$ cat config.mk
export PLATFORM = asap7
export DESIGN_NAME = char_flusher_flat
export DESIGN_NICKNAME = d
export VERILOG_FILES = /design/src/rtl/char_flusher_pkg.sv /design/src/rtl/char_flusher_if.sv /design/src/rtl/char_flusher.sv /design/src/flat_wrapper.sv
export SDC_FILE = /design/constraint.sdc
export NUM_CORES = 1
export LEC_CHECK = 0
export ABC_AREA = 1
export BUFFER_PORTS_ARGS = -buffer_cell BUFx4_ASAP7_75t_R
export CAP_MARGIN = 40
export CORE_ASPECT_RATIO = 0.7
export CORE_UTILIZATION = 55
export CORNER = BC
export CTS_CLUSTER_SIZE = 10
export DETAILED_ROUTE_END_ITERATION = 6
export PLACE_DENSITY = 0.79
export RECOVER_POWER = 100
export SLEW_MARGIN = 30
export SYNTH_ARGS = -nofsm -noshare
export SYNTH_HDL_FRONTEND = slang
export SYNTH_SLANG_ARGS = --single-unit
$ cat constraint.sdc
# times in ps, capacitances in fF
create_clock -name clk -period 320 [get_ports clk]
set_input_delay 16 -clock clk [delete_from_list [all_inputs] [get_ports clk]]
set_output_delay 16 -clock clk [all_outputs]
set_load 3 [all_outputs]
$ cat src/rtl/char_flusher_pkg.sv
// Shared definitions for the character-cell flusher.
//   - Default cell and screen geometry
//   - Colour width used by the glyph and VGA colour buses
//   - Scan FSM state encoding
package char_flusher_pkg;

    localparam int COLOUR_W     = 6;
    localparam int CELL_W_DEF   = 10;
    localparam int CELL_H_DEF   = 10;
    localparam int SCREEN_W_DEF = 160;
    localparam int SCREEN_H_DEF = 120;

    typedef enum logic [1:0] {
        IDLE = 2'd0,
        SCAN = 2'd1,
        DONE = 2'd2
    } state_e;

endpackage

$ cat src/rtl/char_flusher_if.sv
// Bus bundle between the text controller, the glyph LUT and the VGA adapter.
//   start/origin_*   : cell draw request from the controller
//   glyph_*          : combinational answer from the glyph module
//   flush_*          : position query to the glyph module
//   vga_*            : registered pixel write to the framebuffer adapter
//   busy/done        : scan status
// modport slave  : the flusher side
// modport master : the surrounding system (controller + glyph + adapter)
interface char_flusher_if;
    import char_flusher_pkg::*;

    logic                start;
    logic [7:0]          origin_x;
    logic [7:0]          origin_y;
    logic [COLOUR_W-1:0] glyph_colour;
    logic                glyph_enable;
    logic [7:0]          flush_x;
    logic [7:0]          flush_y;
    logic [7:0]          vga_x;
    logic [7:0]          vga_y;
    logic [COLOUR_W-1:0] vga_colour;
    logic                vga_plot;
    logic                busy;
    logic                done;

    modport slave (
        input  start, origin_x, origin_y, glyph_colour, glyph_enable,
        output flush_x, flush_y, vga_x, vga_y, vga_colour, vga_plot, busy, done
    );

    modport master (
        output start, origin_x, origin_y, glyph_colour, glyph_enable,
        input  flush_x, flush_y, vga_x, vga_y, vga_colour, vga_plot, busy, done
    );

endinterface

$ cat src/rtl/char_flusher.sv
// Character-cell flusher: walks one CELL_W x CELL_H cell row-major, queries the
// glyph module at each absolute position and turns its answer into one
// registered VGA pixel write per visible lit (or background) pixel.
// Ports:
//   clk   : system clock
//   reset : synchronous active-high reset
//   bus   : char_flusher_if.slave (request, glyph query/answer, VGA write, status)
module char_flusher
    import char_flusher_pkg::*;
#(
    parameter int                  CELL_W    = CELL_W_DEF,
    parameter int                  CELL_H    = CELL_H_DEF,
    parameter int                  SCREEN_W  = SCREEN_W_DEF,
    parameter int                  SCREEN_H  = SCREEN_H_DEF,
    parameter bit                  DRAW_BG   = 1'b0,
    parameter logic [COLOUR_W-1:0] BG_COLOUR = '0
) (
    input  logic           clk,
    input  logic           reset,
    char_flusher_if.slave  bus
);

    localparam int DXW = (CELL_W > 1) ? $clog2(CELL_W) : 1;
    localparam int DYW = (CELL_H > 1) ? $clog2(CELL_H) : 1;

    state_e              state_q, state_d;
    logic [7:0]          ox_q, ox_d, oy_q, oy_d;
    logic [DXW-1:0]      dx_q, dx_d;
    logic [DYW-1:0]      dy_q, dy_d;
    // 9-bit absolute position: bit 8 is the carry out of origin+offset
    logic [8:0]          fx_q, fx_d, fy_q, fy_d;
    logic [7:0]          vga_x_q, vga_x_d, vga_y_q, vga_y_d;
    logic [COLOUR_W-1:0] vga_colour_q, vga_colour_d;
    logic                vga_plot_q, vga_plot_d;

    logic last_col, last_row, clip;

    assign last_col = (dx_q == DXW'(CELL_W - 1));
    assign last_row = (dy_q == DYW'(CELL_H - 1));
    // A carried sum is >= 256, so the 9-bit compare also covers wrap-around
    assign clip     = (fx_q >= 9'(SCREEN_W)) || (fy_q >= 9'(SCREEN_H));

    always_comb begin
        state_d      = state_q;
        ox_d         = ox_q;
        oy_d         = oy_q;
        dx_d         = dx_q;
        dy_d         = dy_q;
        fx_d         = fx_q;
        fy_d         = fy_q;
        vga_x_d      = vga_x_q;
        vga_y_d      = vga_y_q;
        vga_colour_d = vga_colour_q;
        vga_plot_d   = 1'b0;

        case (state_q)
            IDLE: begin
                if (bus.start) begin
                    state_d = SCAN;
                    ox_d    = bus.origin_x;
                    oy_d    = bus.origin_y;
                    dx_d    = '0;
                    dy_d    = '0;
                    fx_d    = {1'b0, bus.origin_x};
                    fy_d    = {1'b0, bus.origin_y};
                end
            end
            SCAN: begin
                // Capture the glyph answer for the position on flush_x/flush_y now
                vga_x_d      = fx_q[7:0];
                vga_y_d      = fy_q[7:0];
                vga_colour_d = (!bus.glyph_enable && DRAW_BG) ? BG_COLOUR : bus.glyph_colour;
                vga_plot_d   = (bus.glyph_enable | DRAW_BG) & ~clip;

                if (last_col) begin
                    dx_d = '0;
                    if (last_row) begin
                        dy_d    = '0;
                        state_d = DONE;
                    end else begin
                        dy_d = dy_q + DYW'(1);
                    end
                end else begin
                    dx_d = dx_q + DXW'(1);
                end

                // Position only advances while scanning continues, so the query
                // lines keep the last pixel's position once the cell is finished
                if (state_d == SCAN) begin
                    fx_d = 9'(ox_q) + 9'(dx_d);
                    fy_d = 9'(oy_q) + 9'(dy_d);
                end
            end
            DONE:    state_d = IDLE;
            default: state_d = IDLE;
        endcase
    end

    always_ff @(posedge clk) begin
        if (reset) begin
            state_q      <= IDLE;
            ox_q         <= '0;
            oy_q         <= '0;
            dx_q         <= '0;
            dy_q         <= '0;
            fx_q         <= '0;
            fy_q         <= '0;
            vga_x_q      <= '0;
            vga_y_q      <= '0;
            vga_colour_q <= '0;
            vga_plot_q   <= 1'b0;
        end else begin
            state_q      <= state_d;
            ox_q         <= ox_d;
            oy_q         <= oy_d;
            dx_q         <= dx_d;
            dy_q         <= dy_d;
            fx_q         <= fx_d;
            fy_q         <= fy_d;
            vga_x_q      <= vga_x_d;
            vga_y_q      <= vga_y_d;
            vga_colour_q <= vga_colour_d;
            vga_plot_q   <= vga_plot_d;
        end
    end

    assign bus.flush_x    = fx_q[7:0];
    assign bus.flush_y    = fy_q[7:0];
    assign bus.vga_x      = vga_x_q;
    assign bus.vga_y      = vga_y_q;
    assign bus.vga_colour = vga_colour_q;
    assign bus.vga_plot   = vga_plot_q;
    assign bus.busy       = (state_q == SCAN);
    assign bus.done       = (state_q == DONE);

endmodule

$ cat src/flat_wrapper.sv
// flat-port wrapper written by rule: the top's interface ports become plain ports
module char_flusher_flat import char_flusher_pkg::*;
#(
    parameter int                  CELL_W    = CELL_W_DEF,
    parameter int                  CELL_H    = CELL_H_DEF,
    parameter int                  SCREEN_W  = SCREEN_W_DEF,
    parameter int                  SCREEN_H  = SCREEN_H_DEF,
    parameter bit                  DRAW_BG   = 1'b0,
    parameter logic [COLOUR_W-1:0] BG_COLOUR = '0
)
  (clk, reset, bus_start, bus_origin_x, bus_origin_y, bus_glyph_colour, bus_glyph_enable, bus_flush_x, bus_flush_y, bus_vga_x, bus_vga_y, bus_vga_colour, bus_vga_plot, bus_busy, bus_done);
  char_flusher_if bus_i ();
  input  logic clk;
  input  logic reset;
  input wire logic [$bits(bus_i.start)-1:0] bus_start;
  input wire logic [$bits(bus_i.origin_x)-1:0] bus_origin_x;
  input wire logic [$bits(bus_i.origin_y)-1:0] bus_origin_y;
  input wire logic [$bits(bus_i.glyph_colour)-1:0] bus_glyph_colour;
  input wire logic [$bits(bus_i.glyph_enable)-1:0] bus_glyph_enable;
  output wire logic [$bits(bus_i.flush_x)-1:0] bus_flush_x;
  output wire logic [$bits(bus_i.flush_y)-1:0] bus_flush_y;
  output wire logic [$bits(bus_i.vga_x)-1:0] bus_vga_x;
  output wire logic [$bits(bus_i.vga_y)-1:0] bus_vga_y;
  output wire logic [$bits(bus_i.vga_colour)-1:0] bus_vga_colour;
  output wire logic [$bits(bus_i.vga_plot)-1:0] bus_vga_plot;
  output wire logic [$bits(bus_i.busy)-1:0] bus_busy;
  output wire logic [$bits(bus_i.done)-1:0] bus_done;
  assign bus_i.start = bus_start;
  assign bus_i.origin_x = bus_origin_x;
  assign bus_i.origin_y = bus_origin_y;
  assign bus_i.glyph_colour = bus_glyph_colour;
  assign bus_i.glyph_enable = bus_glyph_enable;
  assign bus_flush_x = bus_i.flush_x;
  assign bus_flush_y = bus_i.flush_y;
  assign bus_vga_x = bus_i.vga_x;
  assign bus_vga_y = bus_i.vga_y;
  assign bus_vga_colour = bus_i.vga_colour;
  assign bus_vga_plot = bus_i.vga_plot;
  assign bus_busy = bus_i.busy;
  assign bus_done = bus_i.done;
  char_flusher #(.CELL_W(CELL_W), .CELL_H(CELL_H), .SCREEN_W(SCREEN_W), .SCREEN_H(SCREEN_H), .DRAW_BG(DRAW_BG), .BG_COLOUR(BG_COLOUR)) u_core (.clk(clk), .reset(reset), .bus(bus_i));
endmodule
======== Yosys cells after proc, flatten, opt, wreduce, memory -nomap -nowiden ========
Index checks and enable logic that the tools add are counted.
storage, ports and cells
  bits in writable memories ............... 0
  memory bits (read-only) ................. 0
  output and inout port bits .............. 41
  bits of input ports ..................... 26
  bits in latches ......................... 0
  logic and storage cells ................. 53
  memories ................................ 0
  bits in registers ....................... 67
cells by class
  bitwise gates (word level) .............. 3
  multipliers ............................. 0
  equality and inequality tests ........... 7
  reduce and logical (&&, ||, !) cells .... 7
  div/mod/pow operators ................... 0
  magnitude comparators ................... 2
  muxes and demuxes ....................... 19
  shift-type cells ........................ 0
  add/sub/neg operators ................... 4
operators by type and width
  kind                                                                number
  two-way mux 9 bit                                                   4
  case mux 9 bit (2 select lines)                                     2
  two-way mux 4 bit                                                   6
  adder 8 x 4 -> 9 bit                                                2
  case mux 4 bit (2 select lines)                                     2
  greater-or-equal comparator 9 x 7 -> 1 bit (second input constant)  1
  greater-or-equal comparator 9 x 8 -> 1 bit (second input constant)  1
  adder 4 x 1 -> 4 bit (second input constant)                        2
  == test 4 bit (second input constant)                               2
  two-way mux 2 bit                                                   4
  == test 2 x 1 -> 1 bit (second input constant)                      2
  case mux 2 bit (2 select lines)                                     1
  AND reduction 2 bit                                                 2
  AND reduction 3 bit                                                 1
  == test 2 bit (second input constant)                               1
  zero test 2 bit                                                     1
  inequality test 2 x 1 -> 1 bit (second input constant)              1
  inequality test 2 bit (second input constant)                       1
  NOT 1 bit                                                           2
  nonzero test 2 bit                                                  1
  OR reduction 2 bit                                                  1
  bitwise AND 1 bit                                                   1
  logical OR 1 bit                                                    1

======== Longest topological paths before layout ========
Gate-level depths: netlist of run 1.
  word-level depth ........................ 7
  gate-level depth with buffers ........... 15
  mapped depth without buffers ............ 14

======== Worst setup path before layout of run 1 ========
No wires, ideal clock.
  path type ............................... reg-to-reg
  start ................................... register u_core.dx_q[3]
  end ..................................... register u_core.fx_q[7]
  data arrival time ....................... 269.7 ps
  path slack .............................. 34.9 ps
  path buffers ............................ 1
  stages on the path, launching flop included .. 16
  library setup time ...................... 15.4 ps
  clock period less this slack ............ 285.1 ps
  data required time ...................... 304.6 ps
  cell sequence ........................... DFFHQNx1 -> INVx1 -> NAND2x1 -> NAND2x1 -> AO21x1 -> BUFx2 -> AOI21x1 -> OA22x2 -> FAx1 -> NOR2x1 -> AND3x1 -> NOR2x1 -> INVx1 -> OA21x2 -> AO21x1 -> AO32x1
on the way
  word-level cells in the longest chain between the ends .. 6
  elaborated cells between the ends (all ways) .. 12
  those cells by class .................... add/sub (2); eq/ne (3); mux (6); reduce/logical (1)
ends and longest elaborated chain
  element                                                                 RTL line                                text
  from (decl)                                                             char_flusher.sv:28                      logic [DXW-1:0] dx_q, dx_d;
  from (signal assigned)                                                  char_flusher.sv:104                     dx_q <= '0;
  from (signal assigned)                                                  char_flusher.sv:116                     dx_q <= dx_d;
  adder 4 x 1 -> 4 bit or == test 4 bit (tied branches)                   char_flusher.sv:84, char_flusher.sv:38
  two-way mux 4 bit or two-way mux 2 bit (tied branches)                  char_flusher.sv:75                      if (last_col) begin
  two-way mux 4 bit or two-way mux 2 bit (tied branches)                  char_flusher.sv:56                      case (state_q)
  adder 8 x 4 -> 9 bit or == test 2 x 1 -> 1 bit (tied branches)          char_flusher.sv:90, char_flusher.sv:89
  two-way mux 9 bit or inequality test 2 x 1 -> 1 bit (tied branches)     -
  case mux 9 bit (2 select lines) or AND reduction 3 bit (tied branches)  -
  to (signal assigned)                                                    char_flusher.sv:106                     fx_q <= '0;
  to (signal assigned)                                                    char_flusher.sv:118                     fx_q <= fx_d;
  to (decl)                                                               char_flusher.sv:31                      logic [8:0] fx_q, fx_d, fy_q, fy_d;
Parallel ways exist; a longest one is shown, timed or not. The select of a mux whose other input is x is not followed.
A chain may end at the register's enable or synchronous reset.

======== Worst setup path after layout of run 1 ========
  start ................................... register u_core.dx_q[0]
  end ..................................... register u_core.fx_q[7]
The elaborated chain is that of the path after synthesis.

==> impl_metrics.toml, run 1 <==
[routing]
dr_total_vias = 3882
drt-total-wl_um = 1030
drt_iter0_drc = 70
via_per_inst = 6.75
ant_nets = 0
drc_errors = 0
wl_per_cell_um = 1.80
first_pass_iters = 3

[floorplanning]
ios = 67
chipWidth_um = 13.6
die-area_sq_um = 138
fp.dieH_um = 10.1
core-area_sq_um = 90.5
num_rows = 29
initial_core_util_pct = 57.2

[cts]
cts_tree = "built"
htreeDepth = 3
cts_buffers = 9
clk_latency_ps = 47
path_clk_slew_ps = 17
cts.sinks = 67
cts-resized-gates = 0
clockRootBuffer = "BUFx4"
clockBufferDepth = 2

[timing]
fin_skew_ps = 2.75
timing_hold_violations_final = 0
fin_crit_ps = 297
fin_setup_tns_ps = 0
maxSlewHeadroom_pct = 54.1
rsz0062_at_grt = "no"
fin_crit_sh_pct = 92.7
worst_slack_ps = 23.4
fmax_ghz = 3.37
tightest_slew_ps = 147
drv_slew = 0
setup-violations-final = 0

[setup_path]
path_max_fanout = 7
critical_path_class = "flip-flop to flip-flop"
required_ps = 358
cp-end-kind = "flip-flop"
crit_arrival_ps = 335
cp-start-kind = "flip-flop"

[placed_design]
portBuffers = 66
place_congestion = 0.568
pre_cts_slack_ps = 25.2
place_inst = 517
dpl.hpwl_um = 741
dpl_cell_area_sq_um = 57.6

[synthesis]
netlist_area_sq_um = 51.8
avgSynthCellArea_sq_um = 0.121
ys_seq_area_share_pct = 37.7
synth.distinct_cells = 29
syn_nets = 456
synth_cells = 427
ys_seq_elements = 67
yosys_warnings = 1

[grt]
m3_usage_pct = 17.8
gr-usage-m2_pct = 22.3
grt_max_degree = 38
overflow = 0
grt_pass1_wl_um = 1680
grt_util_m4_pct = 4.84
grt_use_total_pct = 9.71
grt_busiest_layer = "M2"
grt_pass1_vias = 3620

[pwr]
p_leak_nw = 39.3
vdd_ir_drop_max_mv = 3.26
p_per_area_nw_per_um2 = 13700

[finish]
synthToLayoutAreaGrowth_pct = 21.2
final_net_count = 541
design_area_sq_um = 62.8
instances_no_fill = 575
diodes = 0
drive_gt1_share_pct = 44.3
n_fill_cell = 448

[job]
cap_viol_max_count = 0

[worst_hold_path]
hold_class = "input port to flip-flop"

[status]
run_status = "finished clean"
final cells by class:
cell class	count	area (sq um)	share of cell area [%]
clock inverters	1	0.0729	0.116
repair buffers	113	10.2	16.3
inverters	82	3.69	5.88
well taps	58	1.69	2.70
multi-input cells	239	25.3	40.3
flip-flops and latches	67	19.5	31.1
clock buffers	15	2.25	3.58
flip-flops by register name, indices dropped and copies added (netlist names):
name	count
u_core.fx_q	9
u_core.fy_q	9
u_core.bus.vga_x	8
u_core.bus.vga_y	8
u_core.ox_q	8
u_core.oy_q	8
u_core.bus.vga_colour	6
u_core.dx_q	4
u_core.dy_q	4
u_core.state_q	2
u_core.bus.vga_plot	1
final timing paths:
| path | from | depth (start not counted) | slack, ps | to |
|---|---|---|---|---|
| hold / removal | reset | 4 | 3 | u_core.fy_q[7]$_SDFFE_PP0P_ |
| setup reg to reg | u_core.dx_q[0]$_SDFFE_PP0P_ | 11 | 23 | u_core.fx_q[7]$_SDFFE_PP0P_ |
| setup / recovery | u_core.dx_q[0]$_SDFFE_PP0P_ | 11 | 23 | u_core.fx_q[7]$_SDFFE_PP0P_ |
| hold reg to reg | u_core.oy_q[6]$_SDFFE_PP0P_ | 1 | 41 | u_core.oy_q[6]$_SDFFE_PP0P_ |
metal layers:
| layer | wire length, um | vias to the layer above | part of all wire, % |
|---|---|---|---|
| M7 | 0 | - | 0 |
| M6 | 0 | 0 | 0 |
| M5 | 29 | 0 | 2.8 |
| M4 | 118 | 38 | 11 |
| M3 | 470 | 225 | 45 |
| M2 | 414 | 2069 | 40 |
| M1 | - | 1550 | - |
where the power goes:
| part | switching, W | total [W] | internal (W) |
|---|---|---|---|
| Clock | 0.000116 | 0.000300 | 0.000184 |
| Sequential | 0.0000150 | 0.000364 | 0.000349 |
| Combinational | 0.0000961 | 0.000199 | 0.000103 |
| Total | 0.000227 | 0.000863 | 0.000636 |
cell usage after synthesis:
master | count | area, sq um
OAI21x1 | 17 | 1.98
BUFx3 | 3 | 0.262
BUFx2 | 33 | 2.41
OR4x1 | 2 | 0.204
NAND2x1 | 26 | 2.27
FAx1 | 3 | 0.612
XOR2x2 | 7 | 1.12
NOR3x1 | 4 | 0.642
OA22x2 | 1 | 0.146
INVx2 | 3 | 0.175
DFFHQNx1 | 67 | 19.5
AO32x1 | 16 | 1.87
AND3x1 | 12 | 1.05
BUFx6f | 1 | 0.146
AND5x1 | 1 | 0.117
BUFx4f | 2 | 0.233
AO21x1 | 24 | 2.10
NOR2x2 | 4 | 0.583
OA21x2 | 75 | 7.65
INVx3 | 1 | 0.0729
NAND2x2 | 3 | 0.437
AND2x2 | 5 | 0.437
INVx4 | 1 | 0.0875
AOI21x1 | 15 | 1.75
AO22x1 | 5 | 0.656
NAND3x1 | 1 | 0.160
INVx1 | 77 | 3.37
OA211x2 | 4 | 0.467
NOR2x1 | 14 | 1.22
through the flow:
stage                     hold slack, ps  power, W  utilization, %
after CTS                          0.148  0.000864            69.0
final                               2.82  0.000863            69.4
after detailed placement            38.7  0.000563            63.6
after global routing               0.247  0.000884            69.4
after global placement              38.5  0.000561            63.6
after floorplan                     19.8  0.000519               -
logic make-up after synthesis:
kind of cell	synth area share (%)
AND/OR/NAND/NOR	13.8
flip-flops	37.7
XOR/XNOR	2.17
AO/OA/AOI/OAI	32.1
adder cells (fa/ha/maj)	1.18
buffers and inverters	13.0
cell usage in the layout (no fill, tap or decap), types with 5 or more instances in the layout:
cell type,netlist,routed
DFFHQNx1,67,67
OAI21x1,17,17
NAND2x1,26,29
AO22x1,5,5
XOR2x2,7,7
AOI21x1,15,15
AND3x1,12,12
AO32x1,16,16
BUFx4,0,75
OA21x2,75,75
NOR2x1,14,14
BUFx2,33,45
AO21x1,24,24
AND2x2,5,5
INVx1,77,78
timing repair:
action,in CTS,in global routing
setup buffers,0,0
endpoints found under the hold margin,27,8
hold buffers,35,7
critical path: stages (launching register included):
cell and delay (ps):
DFFHQNx1 59, NOR2x2 22, NAND2x1 37, AND3x1 32
FAx1 20, NOR2x1 20, AND3x1 29, NOR2x1 11
INVx1 10, OA21x2 16, AO21x1 11, AO32x1 18
Power figures use the tool's default switching activity.
==> inputs of run 2 (changes only) <==
--- a/config.mk
+++ b/config.mk
@@ -9,13 +9,11 @@
 export BUFFER_PORTS_ARGS = -buffer_cell BUFx4_ASAP7_75t_R
 export CAP_MARGIN = 40
 export CORE_ASPECT_RATIO = 0.7
-export CORE_UTILIZATION = 55
+export CORE_UTILIZATION = 41
 export CORNER = BC
 export CTS_CLUSTER_SIZE = 10
 export DETAILED_ROUTE_END_ITERATION = 6
-export PLACE_DENSITY = 0.79
 export RECOVER_POWER = 100
-export SLEW_MARGIN = 30
 export SYNTH_ARGS = -nofsm -noshare
 export SYNTH_HDL_FRONTEND = slang
 export SYNTH_SLANG_ARGS = --single-unit
==> run 2 against run 1 <==
Register-to-register slack better by 5 ps. Sequential cell count stayed put. Critical path depth rose by 1. Count of clock-buffer cells in the layout down 2. Worst hold slack got worse by 0.84 ps. Die area is 28% higher. Via count decreased by 1.5%. Critical path type unchanged.
==> impl_metrics.toml, run 2 (same netlist as run 1, synthesis figures left out) <==
[worst_hold_path]
min_from = "bus_glyph_enable"
hold_depth = 3
hold_class = "input port to flip-flop"

[routing]
first_pass_iters = 4
drt-total-wl_um = 1080
wl_per_cell_um = 1.87
ant_nets = 0
drt_iter0_drc = 75
via_per_inst = 6.64
drc_errors = 0
dr_total_vias = 3823

[timing]
fin_skew_ps = 2.39
worst_slack_ps = 28.0
setup-violations-final = 0
maxSlewHeadroom_pct = 60.0
fmax_ghz = 3.42
timing_hold_violations_final = 0
fin_setup_tns_ps = 0
fin_crit_sh_pct = 91.3
drv_slew = 0
rsz0062_at_grt = "no"
tightest_slew_ps = 128
fin_crit_ps = 292

[grt]
grt_pass1_vias = 3591
gr-usage-m2_pct = 18.8
grt_use_total_pct = 7.59
m3_usage_pct = 13.5
overflow = 0
grt_pass1_wl_um = 1740
grt_busiest_layer = "M2"
grt_util_m4_pct = 2.97
grt_max_degree = 25

[floorplanning]
initial_core_util_pct = 42.1
num_rows = 34
die-area_sq_um = 176
fp.dieH_um = 11.4
ios = 67
chipWidth_um = 15.4
core-area_sq_um = 123

[cts]
cts_tree = "built"
clk_latency_ps = 45
post_cts.repair.setup_buffers = 0
path_clk_slew_ps = 16
clockRootBuffer = "BUFx4"
cts.sinks = 67
clockBufferDepth = 2
cts_buffers = 9
htreeDepth = 3

[finish]
final_net_count = 534
diodes = 0
fin_util_pct = 50.3
layout_common_cells = "INVx1 (78), OA21x2 (75), BUFx4 (75)"
design_area_sq_um = 61.9
synthToLayoutAreaGrowth_pct = 19.5
top_regs = "u_core.fx_q x9, u_core.fy_q x9"
instances_no_fill = 576
final_common_cell = "INVx1"
drive_gt1_share_pct = 43.3

[placed_design]
place_congestion = 0.536
portBuffers = 66
dpl_cell_area_sq_um = 58.1
place_inst = 530
pre_cts_slack_ps = 27.1
dpl.hpwl_um = 796

[setup_path]
required_ps = 358
cp-start-kind = "flip-flop"
cp-end-kind = "flip-flop"
r2r_start = "u_core.dx_q[0]$_SDFFE_PP0P_"
path_max_fanout = 7
rr_worst_depth = 12
critical_path_class = "flip-flop to flip-flop"
startpoint = "u_core.dx_q[0]$_SDFFE_PP0P_"
crit_arrival_ps = 330

[pwr]
vdd_ir_drop_max_mv = 2.90
p_per_area_nw_per_um2 = 12800
p_leak_nw = 38.4

[status]
run_status = "finished clean"

[job]
cap_viol_max_count = 0
[run 2: changes by cell type in the layout (fill, tap and decap cells not counted), sizes merged]
| cell | previous run | this run |
|---|---|---|
| BUF | 128 | 119 |
[run 2: cell type report]
class / count / area, sq um
Clock buffer: 13 / 1.57
Inverter: 82 / 3.69
Sequential cell: 67 / 19.5
Multi-Input combinational cell: 239 / 25.3
Fill cell: 636 / 61.1
Clock inverter: 1 / 0.0729
Timing Repair Buffer: 106 / 9.71
Tap cell: 68 / 1.98
[run 2: path summary, 6_finish.rpt]
check / to / slack, ps
setup / recovery: u_core.fx_q[7]$_SDFFE_PP0P_ / 28
hold / removal: u_core.bus.vga_plot$_SDFF_PP0_ / 2
setup reg to reg: u_core.fx_q[7]$_SDFFE_PP0P_ / 28
hold reg to reg: u_core.oy_q[6]$_SDFFE_PP0P_ / 41
[run 2: through the flow]
step                      hold WS, ps  total power, W
after floorplan                  19.8        0.000519
after global placement           38.5        0.000564
after detailed placement         38.5        0.000565
after CTS                      0.0395        0.000797
after global routing            0.100        0.000815
final                            1.98        0.000793
[run 2: critical path, stage by stage, from the launching register on]
cell and delay (ps):
DFFHQNx1 59, NOR2x1 23, XOR2x2 32, AO32x1 18, OA22x2 19, FAx1 19, NOR2x1 20, AND3x1 29
NOR2x1 11, INVx1 8, OA21x2 16, AO21x1 11, AO32x1 17
[run 2: repair_timing]
action                                 in CTS  in global routing
gates resized for setup                     0                  0
hold buffers                               27                  5
endpoints found under the hold margin      26                  5
[run 2: metal layers]
metal / vias up / wire, um
M7: - / 0
M6: 0 / 0
M5: 0 / 32
M4: 44 / 90
M3: 202 / 473
M2: 2043 / 480
M1: 1534 / -
[run 2: power by group]
group | leakage (nW) | internal (W) | switching, W
Sequential | 10.9 | 0.000349 | 0.0000149
Combinational | 26.2 | 0.000101 | 0.0000958
Clock | 1.32 | 0.000122 | 0.000110
==> inputs of run 3 (changes only) <==
--- a/config.mk
+++ b/config.mk
@@ -8,11 +8,14 @@
 export ABC_AREA = 1
 export BUFFER_PORTS_ARGS = -buffer_cell BUFx4_ASAP7_75t_R
 export CAP_MARGIN = 40
+export CELL_PAD_IN_SITES_DETAIL_PLACEMENT = 0
+export CELL_PAD_IN_SITES_GLOBAL_PLACEMENT = 2
 export CORE_ASPECT_RATIO = 0.7
-export CORE_UTILIZATION = 41
+export CORE_UTILIZATION = 36
 export CORNER = BC
 export CTS_CLUSTER_SIZE = 10
 export DETAILED_ROUTE_END_ITERATION = 6
+export PLACE_DENSITY_LB_ADDON = 0.1
 export RECOVER_POWER = 100
 export SYNTH_ARGS = -nofsm -noshare
 export SYNTH_HDL_FRONTEND = slang
==> run 3 against run 2 <==
Register-to-register slack about the same. Count of clock-buffer cells in the layout unchanged. Cell area increased by 2.1%. Sequential cell count unchanged. Sequential share of layout area decreased by 0.66 points. Sequential power about the same. Setup slack got worse by 0.79 ps. Routed wire length increased by 5.8%. Final cell count increased by 2.6%. Clock power increased by 23%.
==> impl_metrics.toml, run 3 (same netlist as run 1, synthesis figures left out) <==
[timing]
timing_hold_violations_final = 0
drv_slew = 0
tightest_slew_ps = 101
fin_skew_ps = 2.52
rsz0062_at_grt = "no"
fin_crit_sh_pct = 91.5
fin_crit_ps = 293
fin_setup_tns_ps = 0
maxSlewHeadroom_pct = 68.4
fmax_ghz = 3.42
setup-violations-final = 0

[routing]
first_pass_iters = 4
via_per_inst = 6.55
drt_iter0_drc = 64
wl_m3_um = 510
drt-m2-wl_um = 505
dr_total_vias = 3873
ant_nets = 0
drc_errors = 0
drt-total-wl_um = 1140
wl_m4_um = 87
wl_per_cell_um = 1.92

[cts]
cts-resized-gates = 0
cts_tree = "built"
clockRootBuffer = "BUFx4"
cts_buffers = 9
post_cts.repair.setup_buffers = 0
clk_latency_ps = 48
holdBufCountCts = 42
htreeDepth = 3
clockBufferDepth = 2
path_clk_slew_ps = 17
cts.sinks = 67

[worst_hold_path]
hold_class = "input port to flip-flop"
hold_depth = 4
holdPathEnd = "u_core.fy_q[6]$_SDFFE_PP0P_"
min_from = "reset"

[setup_path]
critPathSlowestCell = "DFFHQNx1"
r2r_start = "u_core.dx_q[0]$_SDFFE_PP0P_"
critPathTopFamily = "simple AND/OR/NAND/NOR gates"
path_max_fanout = 7
rr_worst_depth = 11
critical_path_class = "flip-flop to flip-flop"
cp_num_buf_inv = 1
crit_arrival_ps = 333
max_stage_delay_ps = 59
cp-start-kind = "flip-flop"
cp-end-kind = "flip-flop"
worstPathCellList = "NOR2x2, NAND2x1, AND3x1, FAx1, NOR2x1, AND3x1, NOR2x1, INVx1, OA21x2, AO21x1, AO32x1"
reg2reg_setup_slack_ps = 27
r2r_end = "u_core.fx_q[7]$_SDFFE_PP0P_"
required_ps = 360

[pwr]
p_sw_w = 0.000239
combPwrFrac_pct = 23.5
p_seq_share_pct = 42.8
p_per_area_nw_per_um2 = 13400
p_leak_nw = 39.3
clkPwrFrac_pct = 33.7
p_int_w = 0.000609
switching_share_pct = 28.2
vdd_ir_drop_max_mv = 3.29

[finish]
top_regs = "u_core.fx_q x9, u_core.fy_q x9"
final_common_cell = "INVx1"
synthToLayoutAreaGrowth_pct = 22.0
drive_gt1_share_pct = 44.7
diodes = 0
layout_common_cells = "INVx1 (78), OA21x2 (75), BUFx4 (75)"
final_net_count = 543
fin_util_pct = 45.6

[grt]
grt_busiest_layer = "M2"
grt_max_degree = 38
overflow = 0
grt_util_m4_pct = 3.54
gr-usage-m2_pct = 17.1
grt_use_total_pct = 7.31
grt_pass1_wl_um = 1830
grt_pass1_vias = 3707
m3_usage_pct = 13.2

[floorplanning]
fp.dieH_um = 12.0
chipWidth_um = 16.3
num_rows = 36
ios = 67
initial_core_util_pct = 37.4
die-area_sq_um = 197
core-area_sq_um = 139

[job]
cap_viol_max_count = 0

[placed_design]
portBuffers = 66
place_congestion = 0.529
dpl.hpwl_um = 813

[status]
run_status = "finished clean"
==> run 3: changes by cell type in the layout (fill, tap and decap cells not counted), sizes merged <==
cell and delta:
BUF +9, INV +2
==> run 3: worst max path at each step <==
stage,start,end,slack (ps),cells past startpoint
6_report,u_core.dx_q[0]$_SDFFE_PP0P_,u_core.fx_q[7]$_SDFFE_PP0P_,27,11
3_5_place_dp,u_core.dx_q[0]$_SDFFE_PP0P_,u_core.fx_q[7]$_SDFFE_PP0P_,26,13
3_3_place_gp,u_core.dx_q[0]$_SDFFE_PP0P_,u_core.fx_q[7]$_SDFFE_PP0P_,28,13
5_1_grt,u_core.dx_q[0]$_SDFFE_PP0P_,u_core.fx_q[7]$_SDFFE_PP0P_,13,11
2_1_floorplan,u_core.dx_q[3]$_SDFFE_PP0P_,u_core.fx_q[7]$_SDFFE_PP0P_,35,15
4_1_cts,u_core.dx_q[0]$_SDFFE_PP0P_,u_core.fx_q[7]$_SDFFE_PP0P_,29,13
==> run 3: area by class of cell <==
class                           count  area, sq um
Clock buffer                       13         1.85
Inverter                           82         3.69
Timing Repair Buffer              115         10.4
Fill cell                         764         75.4
Tap cell                           72         2.10
Multi-Input combinational cell    239         25.4
Clock inverter                      3        0.292
Sequential cell                    67         19.5
==> run 3: metal layers <==
layer	share of wire (%)	vias to the layer above
M6	0	0
M7	0	-
M4	7.7	42
M1	-	1554
M3	45	159
M5	2.9	2
M2	44	2116
==> run 3: through the flow <==
| step | std cells | instance area [sq um] | hold WS [ps] | setup slack, ps | power [W] |
|---|---|---|---|---|---|
| after global placement | 533 | 58.2 | 38.5 | 28.5 | 0.000565 |
| after floorplan | 427 | 51.8 | 19.8 | 34.9 | 0.000519 |
| final | 591 | 63.2 | 2.53 | 27.2 | 0.000848 |
| after CTS | 591 | 63.4 | 0.302 | 28.7 | 0.000855 |
| after detailed placement | 533 | 58.2 | 38.7 | 25.6 | 0.000565 |
| after global routing | 591 | 63.2 | 0.480 | 12.9 | 0.000872 |
==> run 3: tightest hold or removal path: cells and delay by family <==
kind	cells	cell delay, ps
compound gates	2	17
buf+inv	2	28
==> run 3: power groups by stage <==
stage	sequential (W)	clock [W]	combinational, W
floorplan	0.000371	0	0.000148
global placement	0.000375	0	0.000191
detailed placement	0.000375	0	0.000190
CTS	0.000363	0.000290	0.000202
global route	0.000364	0.000299	0.000209
finish	0.000363	0.000286	0.000200
